<file path="src/rtl/if_branch_stash_pkg.sv">
`default_nettype none
// ============================================================================
// Module   : if_branch_stash_pkg
// Brief    : Shared types and constants for the IF branch stash.
// Revision : 1.0 - initial release
// ============================================================================
package if_branch_stash_pkg;

  typedef enum logic [0:0] {
    ST_RUN   = 1'b0,
    ST_FLUSH = 1'b1
  } state_e;

  localparam int          c_rec_w  = 65;
  localparam logic [31:0] c_pc_inc = 32'd4;

  // 32-bit pc + 32-bit target + 1-bit prediction = c_rec_w bits
  typedef struct packed {
    logic [31:0] pc;
    logic [31:0] target;
    logic        pred;
  } rec_t;

endpackage
`default_nettype wire

</file>
<file path="src/rtl/if_branch_stash_fifo.sv">
`default_nettype none
// ============================================================================
// Module   : if_branch_stash_fifo
// Brief    : Record FIFO with occupancy count and single-cycle clear.
// Revision : 1.0 - initial release
// ============================================================================
module if_branch_stash_fifo
  import if_branch_stash_pkg::*;
#(
  parameter int DEPTH = 4
) (
  input  logic clk,
  input  logic reset,
  input  logic push_i,
  input  logic pop_i,
  input  logic clear_i,
  input  rec_t wdata_i,
  output rec_t rdata_o,
  output logic full_o,
  output logic empty_o
);

  localparam int c_aw = $clog2(DEPTH);
  localparam int c_cw = c_aw + 1;

  logic [c_rec_w-1:0] mem_q [DEPTH];
  logic [c_aw-1:0]    wptr_q;
  logic [c_aw-1:0]    rptr_q;
  logic [c_cw-1:0]    count_q;

  // Pointers wrap naturally because DEPTH is a power of two.
  always_ff @(posedge clk) begin
    if (!reset || clear_i) begin
      wptr_q  <= '0;
      rptr_q  <= '0;
      count_q <= '0;
    end else begin
      if (push_i) wptr_q <= wptr_q + c_aw'(1);
      if (pop_i)  rptr_q <= rptr_q + c_aw'(1);
      case ({push_i, pop_i})
        2'b10:   count_q <= count_q + c_cw'(1);
        2'b01:   count_q <= count_q - c_cw'(1);
        default: count_q <= count_q;
      endcase
    end
  end

  always_ff @(posedge clk) begin
    if (push_i && !clear_i) mem_q[wptr_q] <= wdata_i;
  end

  assign rdata_o = rec_t'(mem_q[rptr_q]);
  assign full_o  = (count_q == c_cw'(DEPTH));
  assign empty_o = (count_q == '0);

endmodule
`default_nettype wire

</file>
<file path="src/rtl/if_branch_stash.sv">
`default_nettype none
// ============================================================================
// Module   : if_branch_stash
// Brief    : In-flight branch stash; feeds predictor updates and mispredict flush.
// Revision : 1.0 - initial release
// ============================================================================
module if_branch_stash
  import if_branch_stash_pkg::*;
#(
  parameter int DEPTH = 4
) (
  input  logic        clk,
  input  logic        reset,
  input  logic        push_valid,
  input  logic [31:0] push_pc,
  input  logic [31:0] push_target,
  input  logic        push_pred,
  output logic        push_ready,
  input  logic        resolve_valid,
  input  logic        resolve_take,
  output logic        pc_jmp_feedback,
  output logic        pc_jmp_take,
  output logic [31:0] pc_stash_base,
  output logic        flush,
  output logic [31:0] redirect_pc,
  output logic        resolve_err
);

  state_e      state_q, state_d;
  logic        fb_q, fb_d;
  logic        take_q, take_d;
  logic [31:0] base_q, base_d;
  logic        flush_q, flush_d;
  logic [31:0] redir_q, redir_d;
  logic        err_q, err_d;

  rec_t w_head;
  rec_t w_wrec;
  logic w_full, w_empty, w_ready, w_res, w_mis;

  assign w_wrec  = '{pc: push_pc, target: push_target, pred: push_pred};
  assign w_ready = (state_q == ST_RUN) && !w_full;
  assign w_res   = resolve_valid && !w_empty;
  assign w_mis   = w_res && (w_head.pred != resolve_take);

  // A mispredict clears the stash, so a same-cycle push is wrong-path and dropped.
  if_branch_stash_fifo #(.DEPTH(DEPTH)) u_fifo (
    .clk     (clk),
    .reset   (reset),
    .push_i  (push_valid && w_ready && !w_mis),
    .pop_i   (w_res && !w_mis),
    .clear_i (w_mis),
    .wdata_i (w_wrec),
    .rdata_o (w_head),
    .full_o  (w_full),
    .empty_o (w_empty)
  );

  always_comb begin
    state_d = state_q;
    fb_d    = 1'b0;
    take_d  = take_q;
    base_d  = base_q;
    flush_d = 1'b0;
    redir_d = redir_q;
    err_d   = err_q | (resolve_valid & w_empty);
    case (state_q)
      ST_RUN:   if (w_mis) state_d = ST_FLUSH;
      ST_FLUSH: state_d = ST_RUN;
      default:  state_d = ST_RUN;
    endcase
    if (w_res) begin
      fb_d   = 1'b1;
      take_d = resolve_take;
      base_d = w_head.pc;
    end
    if (w_mis) begin
      flush_d = 1'b1;
      redir_d = resolve_take ? w_head.target : w_head.pc + c_pc_inc;
    end
  end

  always_ff @(posedge clk) begin
    if (!reset) begin
      state_q <= ST_RUN;
      fb_q    <= 1'b0;
      take_q  <= 1'b0;
      base_q  <= 32'h0;
      flush_q <= 1'b0;
      redir_q <= 32'h0;
      err_q   <= 1'b0;
    end else begin
      state_q <= state_d;
      fb_q    <= fb_d;
      take_q  <= take_d;
      base_q  <= base_d;
      flush_q <= flush_d;
      redir_q <= redir_d;
      err_q   <= err_d;
    end
  end

  assign push_ready      = w_ready;
  assign pc_jmp_feedback = fb_q;
  assign pc_jmp_take     = take_q;
  assign pc_stash_base   = base_q;
  assign flush           = flush_q;
  assign redirect_pc     = redir_q;
  assign resolve_err     = err_q;

endmodule
`default_nettype wire

</file>
<file path="config.mk">
export PLATFORM = asap7
export DESIGN_NAME = if_branch_stash
export DESIGN_NICKNAME = d
export VERILOG_FILES = /design/src/rtl/if_branch_stash_pkg.sv /design/src/rtl/if_branch_stash_fifo.sv /design/src/rtl/if_branch_stash.sv
export SDC_FILE = /design/constraint.sdc
export NUM_CORES = 1
export LEC_CHECK = 0
export ABC_AREA = 1
export BUFFER_PORTS_ARGS = -buffer_cell BUFx2_ASAP7_75t_R
export CORE_AREA = 0.5 0.5 20.7 20.9
export CORNER = TC
export DETAILED_ROUTE_END_ITERATION = 8
export DIE_AREA = 0 0 21.2 21.4
export PLACE_DENSITY = 0.83
export SLEW_MARGIN = 20
export SYNTH_ARGS = -nofsm -noshare
export SYNTH_HDL_FRONTEND = slang
export SYNTH_HIERARCHICAL = 1
export SYNTH_MINIMUM_KEEP_SIZE = 0
export SYNTH_SLANG_ARGS = --single-unit
</file>
<file path="constraint.sdc">
# times in ps, capacitances in fF
create_clock -name clk -period 1350 [get_ports clk]
set_input_delay 337.5 -clock clk [delete_from_list [all_inputs] [get_ports clk]]
set_output_delay 337.5 -clock clk [all_outputs]
set_load 0.5 [all_outputs]
</file>
; ---- Word level (Yosys, flattened, before mapping)
; Memories as Yosys holds them, arrays and structs flattened. A register that Yosys moved wholly into a read port is not among the register bits.
; Cells that the tools add are included.
[word_totals]
regBits = 76
output_inout_bits = 69
ramBits = 260
word_cells = 46
mem_count = 1
[memory_table]
columns = name, words, word_bits, read_ports, rd_ports_with_merged_regs, wr, line_no
row1 = u_fifo.mem_q, 4, 65, 1, 1, 1, if_branch_stash_fifo.sv:26  ; logic [c_rec_w-1:0] mem_q [DEPTH];
[classes]
n_reduce_logical = 14
n_addsub = 5
eq_ne = 4
n_bitwise = 3
muxes = 9
[ops]
columns = op, n
row1 = 32-bit by 3-bit adder with 32-bit output (second input constant), 1
row2 = 32-bit 2-to-1 mux, 1
row3 = 1-bit logical AND, 7
row4 = 3-bit case mux with 2 select lines, 1
row5 = 2-bit by 1-bit adder with 2-bit output (second input constant), 2
row6 = 1-bit zero test, 4
row7 = 1-bit 2-to-1 mux, 4
row8 = 2-bit 2-to-1 mux, 2
row9 = 3-bit by 1-bit adder with 3-bit output (second input constant), 1
row10 = 3-bit equality test (second input constant), 1
row11 = 3-bit zero test, 1
row12 = 3-bit by 1-bit subtractor with 3-bit output (second input constant), 1
row13 = 2-bit by 1-bit equality test with 1-bit output (second input constant), 1
row14 = 2-bit equality test (second input constant), 1
row15 = 1-bit case mux with 2 select lines, 1
row16 = 2-bit nonzero test, 1
row17 = 1-bit AND, 1
row18 = 1-bit logical OR, 1
row19 = 1-bit != test, 1
row20 = 1-bit NOT, 1
row21 = 1-bit bitwise OR, 1

; ---- Depth between registers and ports, before layout
; Gate-level depths: netlist (run 1).
[logic_depth]
depth_word = 9
mapped_depth = 18

; ---- Cells and area by module
; Netlist (run 1), hierarchy kept.
[by_module_without_submodules]
columns = module, area_each_um2, n_inst, cells_each
row1 = if_branch_stash_fifo, 178.299, 1, 1265
row2 = if_branch_stash, 63.190, 1, 549

; ---- Least setup slack after synthesis (run 1)
; OpenSTA, ideal clock, no wires.
[synth_timing]
path_kind = input-to-reg
start = input port resolve_valid
end = memory u_fifo.mem_q[0][10]
path_buffers = 4
required_time_ps = 1328.8
arrival_ps = 643.7
cell_stages = 15
setup_slack_ps = 685.1
setup_time_ps = 21.2
cell_sequence = INVx1 -> NOR2x2 -> INVx2 -> NOR2x2 -> INVx2 -> BUFx2 -> AND3x1 -> INVx3 -> NOR2x2 -> AND3x1 -> BUFx6f -> BUFx12f -> BUFx12f -> NAND2x2 -> OAI21x1
[synth_via]
elab_chain_cells = 7
[synth_rtl]
columns = element, line_no
row1 = start: declaration, if_branch_stash.sv:19  ; input logic resolve_valid,
row2 = 1-bit logical AND (*), if_branch_stash.sv:43  ; assign w_res = resolve_valid && !w_empty;
row3 = 1-bit logical AND (*), if_branch_stash.sv:44  ; assign w_mis = w_res && (w_head.pred != resolve_take);
row4 = 1-bit zero test (*), "if_branch_stash_fifo.sv:49, if_branch_stash.sv:50"
row5 = 1-bit logical AND, if_branch_stash.sv:50  ; .push_i (push_valid && w_ready && !w_mis),
row6 = 1-bit logical AND (*), if_branch_stash_fifo.sv:49  ; if (push_i && !clear_i) mem_q[wptr_q] <= wdata_i;
row7 = 1-bit 2-to-1 mux (*), if_branch_stash_fifo.sv:49
row8 = 1-bit 2-to-1 mux (implied by the code) (*), if_branch_stash_fifo.sv:49
row9 = end: declaration, if_branch_stash_fifo.sv:26
; Mark *: on every way between the ends. The rest lies on a longest branch, timed or not.

; ---- Worst setup path after layout (run 1)
[layout_timing]
start = input port resolve_valid
end = memory u_fifo.mem_q[2][57]
; The elaborated chain is that of the path after synthesis.

==> results of run 1 <==
-- Yosys cell counts --
library cell and instances:
NAND3x1 8, BUFx3 20, XNOR2x2 5, INVx1 108, AND2x2 22, NOR2x1 46
XNOR2x1 4, OA21x2 111, AND4x1 1, OR3x1 7, AOI221x1 4, XOR2x2 1
AO21x1 283, INVx2 2, BUFx2 59, BUFx6f 22, OAI21x1 287, NOR2x2 7
BUFx12f 20, AND3x1 13, AOI21x1 23, INVx3 1, NOR3x1 1, NAND2x1 387
BUFx4f 10, DFFHQNx1 338, NAND2x2 24
-- per-layer routing --
metal	GRT usage, %	part of all wire (%)
M5	2.18	2.1
M6	0	0
M2	30.6	38
M4	3.04	12
M7	0	0
M3	24.3	48
-- report_power, final --
part / switching, mW / total [mW] / internal [mW]
logic: 0.335 / 0.584 / 0.249
clock network: 0.103 / 0.231 / 0.128
registers: 0.0926 / 0.645 / 0.552
-- flip-flops by register name, summed over array words and instances (netlist names), named ones only --
register and cells:
pc_jmp_feedback 1, u_fifo/count_q 3, flush 1, pc_stash_base 32, u_fifo/wptr_q 2, state_q 1, u_fifo/rptr_q 2, u_fifo/mem_q 260
resolve_err 1, redirect_pc 32, pc_jmp_take 1
-- how the worst max path moves through the flow --
stage | slack, ps | cells after the start | endpoint
global route | 284 | 14 | u_fifo/mem_q[2][59]
floorplan | 685 | 15 | u_fifo/mem_q[0][10]
finish | 306 | 14 | u_fifo/mem_q[2][57]
CTS | 363 | 13 | u_fifo/mem_q[2][48]
detailed placement | 268 | 13 | u_fifo/mem_q[2][48]
global placement | 280 | 13 | u_fifo/mem_q[2][53]
-- final cells by class --
class	instances	area, sq um	share of cell area, %
clock buffer	70	9.54	3.76
clock inverter	1	0.0729	0.0288
inverter	111	4.96	1.96
multi-input combinational	1234	122	48.3
sequential	338	98.6	38.9
tap	150	4.37	1.73
timing repair buffer	154	13.4	5.28
-- through the flow --
| step | util, % | area [sq um] | hold slack, ps |
|---|---|---|---|
| after floorplan | - | 241 | 49.3 |
| after global placement | 59.3 | 242 | 50.5 |
| after detailed placement | 59.3 | 242 | 51.1 |
| after CTS | 61.7 | 252 | 51.2 |
| after global routing | 62.1 | 253 | 52.0 |
| final | 62.1 | 253 | 50.9 |
-- logic make-up after synthesis --
family	Yosys count
AO/OA/AOI/OAI	708
AND/OR/NAND/NOR	516
buffers and inverters	242
flip-flops	338
XOR/XNOR	10
==> impl_metrics.tcl, run 1 <==
set metrics [dict create \
    ys_ff_latch 338 \
    crit_fanout 68 \
    cts-resized-gates 0 \
    critPathTopFamily "buffers and inverters" \
    max_slew_margin_pct 2.10 \
    max_cap_violations 0 \
    hp-class "register to register" \
    status "finished clean" \
    r2r_slack_ps 428 \
    cts_tree "done" \
    holdPathStages 1 \
    yosys.area_share.xor_xnor_pct 0.688 \
    hold_viol 0 \
    final_cell_mix "387 x NAND2x1, 336 x DFFHQNx1, 287 x OAI21x1" \
    postSynthAreaPerCell_sq_um 0.133 \
    final.setup_skew_ps 7.81 \
    grt_overflow_total 0 \
    worstReg2RegEnd "u_fifo/mem_q[2][57]" \
    hold_path_end "u_fifo/mem_q[3][12]" \
    cp.required_ps 1430 \
    die_width_um 21.2 \
    holdBufCountCts 0 \
    power_density_mw_per_mm2 5770 \
    wl_m4_um 559 \
    synth_cell_types 27 \
    synth_fa_ha_area_share_pct 0 \
    ys_warn_count 33 \
    vias 15400 \
    grt_max_degree 131 \
    die_h_um 21.4 \
    rsz0062_at_grt "no" \
    dp_hpwl_um 3180 \
    drc 0 \
    clockBufferDepth 3 \
    viasPerCell 7.50 \
    postCtsSetupRepairBufs 0 \
    gp_congestion 0.564 \
    drt-m2-wl_um 1770 \
    crit_chain "BUFx2 > INVx1 > NOR2x2 > INVx2 > NOR2x2 > INVx2 > AND3x1 > INVx3 > NOR2x2 > AND3x1 > BUFx10 > BUFx24 > NAND2x1 > OAI21x1" \
    synth_nets 1884 \
    die-area_sq_um 454 \
    cellLeakagePower_nw 223 \
    routed-wl-m3_um 2210 \
    clk_latency_ps 101 \
    arrival_ps 1123 \
    tns_ps 0 \
    path_buf_inv 7 \
    syn_inst 1814 \
    yosys-top-cells-area "DFFHQNx1 41%, NAND2x1 14%, OAI21x1 14%" \
    synth_top_cell_area_share_pct 40.8 \
    worst_path_most_repeated_cell "NOR2x2" \
    startpoint_type "primary input" \
    drt_iter0_drc 306 \
    hp-start "u_fifo/mem_q[3][12]" \
    fin_crit_ps 1044 \
    fmax_mhz 958 \
    yosys.area_share.simple_pct 19.7 \
    slew_violations 0 \
    htreeDepth 2 \
    drtAntennaViolNets 0 \
    instances_no_fill 2058 \
    synth_top_area_cell "DFFHQNx1" \
    ios 139 \
    antenna_cells 0 \
    synthToLayoutAreaGrowth_pct 4.88 \
    end_kind "register" \
    r2r_cells 16 \
    final_layout_size_suffix_gt1_share_pct 21.1 \
    drt_wl_total_um 4630 \
    worst_slack_ps 306 \
    syn_area_sq_um 241 \
    port-buffer-count 138 \
    grt.total_usage_pct 12.3 \
    initial_core_util_pct 59.2 \
    clk_pin_slew_ps 16 \
    peakVddDrop_uv 2190 \
    rows 75 \
    coreArea_sq_um 408 \
    layout_commonest_cell "NAND2x1" \
    post-place-ws_ps 268 \
    cts_made_buffers 39 \
    synth_comb_area_leader "compound AO/OA/AOI/OAI gates" \
    worstMarginPinSlew_ps 313 \
    p_total_mw 1.46 \
    synth_compound_area_share_pct 30.3 \
    crit_slowest_cell "INVx2" \
    drtPass1Iterations 4 \
    setup_viol 0 \
    nFillCells 2093 \
    fin_nets 1948 \
    grt_pass1_vias 14100 \
    cts-root-buf "BUFx4" \
    crit_type "primary input to register" \
    wl_per_cell_um 2.25 \
    max_stage_delay_ps 113 \
    grt_pass1_wl_um 7220 \
    dpl.cell_count 1983 \
    cts_sinks 338 \
    crit_start "resolve_valid" \
    yosysSeqAreaShare_pct 40.8 \
    fin_crit_sh_pct 77.3 \
]
Power figures use the tool's default switching activity.
==> inputs of run 2 (changes only) <==
--- a/config.mk
+++ b/config.mk
@@ -5,13 +5,13 @@
 export SDC_FILE = /design/constraint.sdc
 export NUM_CORES = 1
 export LEC_CHECK = 0
-export ABC_AREA = 1
+export ABC_AREA = 0
 export BUFFER_PORTS_ARGS = -buffer_cell BUFx2_ASAP7_75t_R
-export CORE_AREA = 0.5 0.5 20.7 20.9
+export CORE_AREA = 0.5 0.5 21.1 21.3
 export CORNER = TC
 export DETAILED_ROUTE_END_ITERATION = 8
-export DIE_AREA = 0 0 21.2 21.4
-export PLACE_DENSITY = 0.83
+export DIE_AREA = 0 0 21.6 21.8
+export PLACE_DENSITY = 0.8
 export SLEW_MARGIN = 20
 export SYNTH_ARGS = -nofsm -noshare
 export SYNTH_HDL_FRONTEND = slang
==> constraint.sdc (replaced) <==
# times in ps, capacitances in fF
create_clock -name clk -period 910 [get_ports clk]
set_input_delay 227.5 -clock clk [delete_from_list [all_inputs] [get_ports clk]]
set_output_delay 227.5 -clock clk [all_outputs]
set_load 0.5 [all_outputs]
==> impl_metrics.tcl, run 2 <==
set metrics [dict create \
    status "finished clean" \
    r2r_cells 11 \
    hold_viol 0 \
    grt_pass1_wl_um 6910 \
    end_kind "register" \
    dpl.cell_count 2000 \
    drt_iter0_drc 357 \
    clk_latency_ps 99 \
    instances_no_fill 2068 \
    cts-root-buf "BUFx4" \
    drc 0 \
    die_h_um 21.8 \
    p_total_mw 2.14 \
    synth_most_common_cell "AO21x1" \
    gp_congestion 0.561 \
    ios 139 \
    dp_hpwl_um 2960 \
    postCtsSetupRepairBufs 0 \
    peakVddDrop_uv 3070 \
    cts_sinks 338 \
    crit_chain "BUFx2 > XNOR2x1 > OR3x2 > BUFx3 > AND3x1 > AND4x2 > BUFx10 > NOR2x1 > AO21x1" \
    syn_inst 1828 \
    initial_core_util_pct 54.7 \
    crit_fanout 70 \
    worstReg2RegEnd "u_fifo/mem_q[2][3]" \
    holdBufCountCts 0 \
    seqCellArea_sq_um 98.6 \
    drt_wl_total_um 4480 \
    async_flop_share_pct 0 \
    synthTopCellsByCount "441 x AO21x1, 338 x DFFHQNx1, 327 x NOR2x1" \
    htreeDepth 2 \
    grt_pass1_vias 13500 \
    r2r_slack_ps 250 \
    final.setup_skew_ps 8.23 \
    synth_cell_types 39 \
    yosys-top-cells-area "DFFHQNx1 43%, AO21x1 17%, NOR2x1 12%" \
    ys_ff_latch 338 \
    syn_area_sq_um 230 \
    whs_ps 54.3 \
    vias 15200 \
    grt_max_degree 177 \
    fin_crit_ps 662 \
    synth_top_area_cell "DFFHQNx1" \
    cts_made_buffers 40 \
    wl_m4_um 638 \
    final_layout_size_suffix_gt1_share_pct 22.2 \
    drtPass1Iterations 5 \
    multi_input_area_sq_um 108 \
    die-area_sq_um 471 \
    rsz0062_at_grt "no" \
    postSynthAreaPerCell_sq_um 0.126 \
    synth_flop_cell "DFFHQNx1" \
    die_width_um 21.6 \
    rows 76 \
    max_cap_violations 0 \
    crit_type "primary input to register" \
    setup_viol 0 \
    fmax_mhz 1510 \
    synthToLayoutAreaGrowth_pct 5.71 \
    yosysSeqAreaShare_pct 42.8 \
    wl_per_cell_um 2.16 \
    cts-resized-gates 0 \
    routed-wl-m3_um 2100 \
    ys_warn_count 33 \
    tns_ps 0 \
    cellLeakagePower_nw 206 \
    largest_register_ffs 260 \
    clk_pin_slew_ps 16 \
    nFillCells 2128 \
    postPlaceCellArea_sq_um 233 \
    worstMarginPinSlew_ps 261 \
    regMostFlops "u_fifo/mem_q" \
    slew_violations 0 \
    critPathTopFamily "simple AND/OR/NAND/NOR gates" \
    drtAntennaViolNets 0 \
    path_depth 9 \
    fin_nets 1962 \
    hp-class "register to register" \
    max_stage_delay_ps 100 \
    antenna_cells 0 \
    max_slew_margin_pct 18.4 \
    port-buffer-count 138 \
    path_buf_inv 3 \
    startpoint_type "primary input" \
    coreArea_sq_um 421 \
    final_util_pct 57.8 \
    viasPerCell 7.36 \
    worst_slack_ps 248 \
    post-place-ws_ps 180 \
    final_cell_mix "441 x AO21x1, 336 x DFFHQNx1, 327 x NOR2x1" \
    cts_tree "done" \
    cp-endpoint "u_fifo/mem_q[2][3]" \
    synth_nets 1898 \
    grt_overflow_total 0 \
    synth_top_cell_area_share_pct 42.8 \
    drt-m2-wl_um 1640 \
    fin_area_sq_um 244 \
    power_density_mw_per_mm2 8790 \
    layout_commonest_cell "AO21x1" \
    clockBufferDepth 3 \
    crit_start "resolve_take" \
    fin_crit_sh_pct 72.8 \
    grt.total_usage_pct 11.3 \
    crit_slowest_cell "AND4x2" \
    cp.required_ps 998 \
    arrival_ps 750 \
]
## run 2: changes by cell type after synthesis, sizes merged, moves of 105 or more
| cell | previous run | this run |
|---|---|---|
| NAND2 | 411 | 77 |
| OAI21 | 287 | 3 |
| NOR2 | 53 | 327 |
| AO21 | 283 | 441 |
| OA211 | 0 | 121 |
| INV | 111 | 216 |
## run 2: layout make-up
| cell class | count | share of cell area (%) |
|---|---|---|
| Clock buffer | 66 | 4.02 |
| Tap cell | 152 | 1.82 |
| Timing Repair Buffer | 154 | 5.28 |
| Inverter | 216 | 3.91 |
| Multi-Input combinational cell | 1142 | 44.5 |
| Sequential cell | 338 | 40.5 |
## run 2: worst min path at each step
stage / startpoint / to / slack (ps) / cells past startpoint
final: state_q / state_q / 54 / 1
after floorplan: state_q / state_q / 52 / 1
after global placement: state_q / state_q / 54 / 1
after detailed placement: state_q / state_q / 54 / 1
after global routing: state_q / state_q / 57 / 1
after CTS: state_q / state_q / 54 / 1
## run 2: kinds of logic after synthesis
logic type,after synthesis,share of synthesized area [%]
AOI/OAI and AO/OA,605,25.0
and+or+nand+nor,510,20.1
buffers and inverters,348,10.2
DFF,338,42.8
xor gates and xnor gates,27,1.92
## run 2: worst register-to-register path, stage by stage (launching register included)
cell	delay, ps
DFFHQNx3	114
NAND2x1	34
OA211x2	30
AO21x1	23
XNOR2x1	26
OR3x2	52
BUFx3	55
AND3x1	68
AND4x2	101
BUFx10	70
NOR2x1	51
AO21x1	26
## run 2: power breakdown
group / switching, mW / internal, mW / total [mW]
Combinational: 0.408 / 0.434 / 0.842
Sequential: 0.141 / 0.809 / 0.950
Clock: 0.150 / 0.198 / 0.348
Total: 0.699 / 1.44 / 2.14
## run 2: routing by layer
| layer | GRT usage (%) | share of wire, % | up-vias |
|---|---|---|---|
| M6 | 0 | 0.045 | 0 |
| M2 | 27.7 | 37 | 8027 |
| M1 | - | - | 6162 |
| M4 | 3.81 | 14 | 112 |
| M3 | 21.7 | 47 | 916 |
| M5 | 2.16 | 2.3 | 2 |
| M7 | 0 | 0 | - |
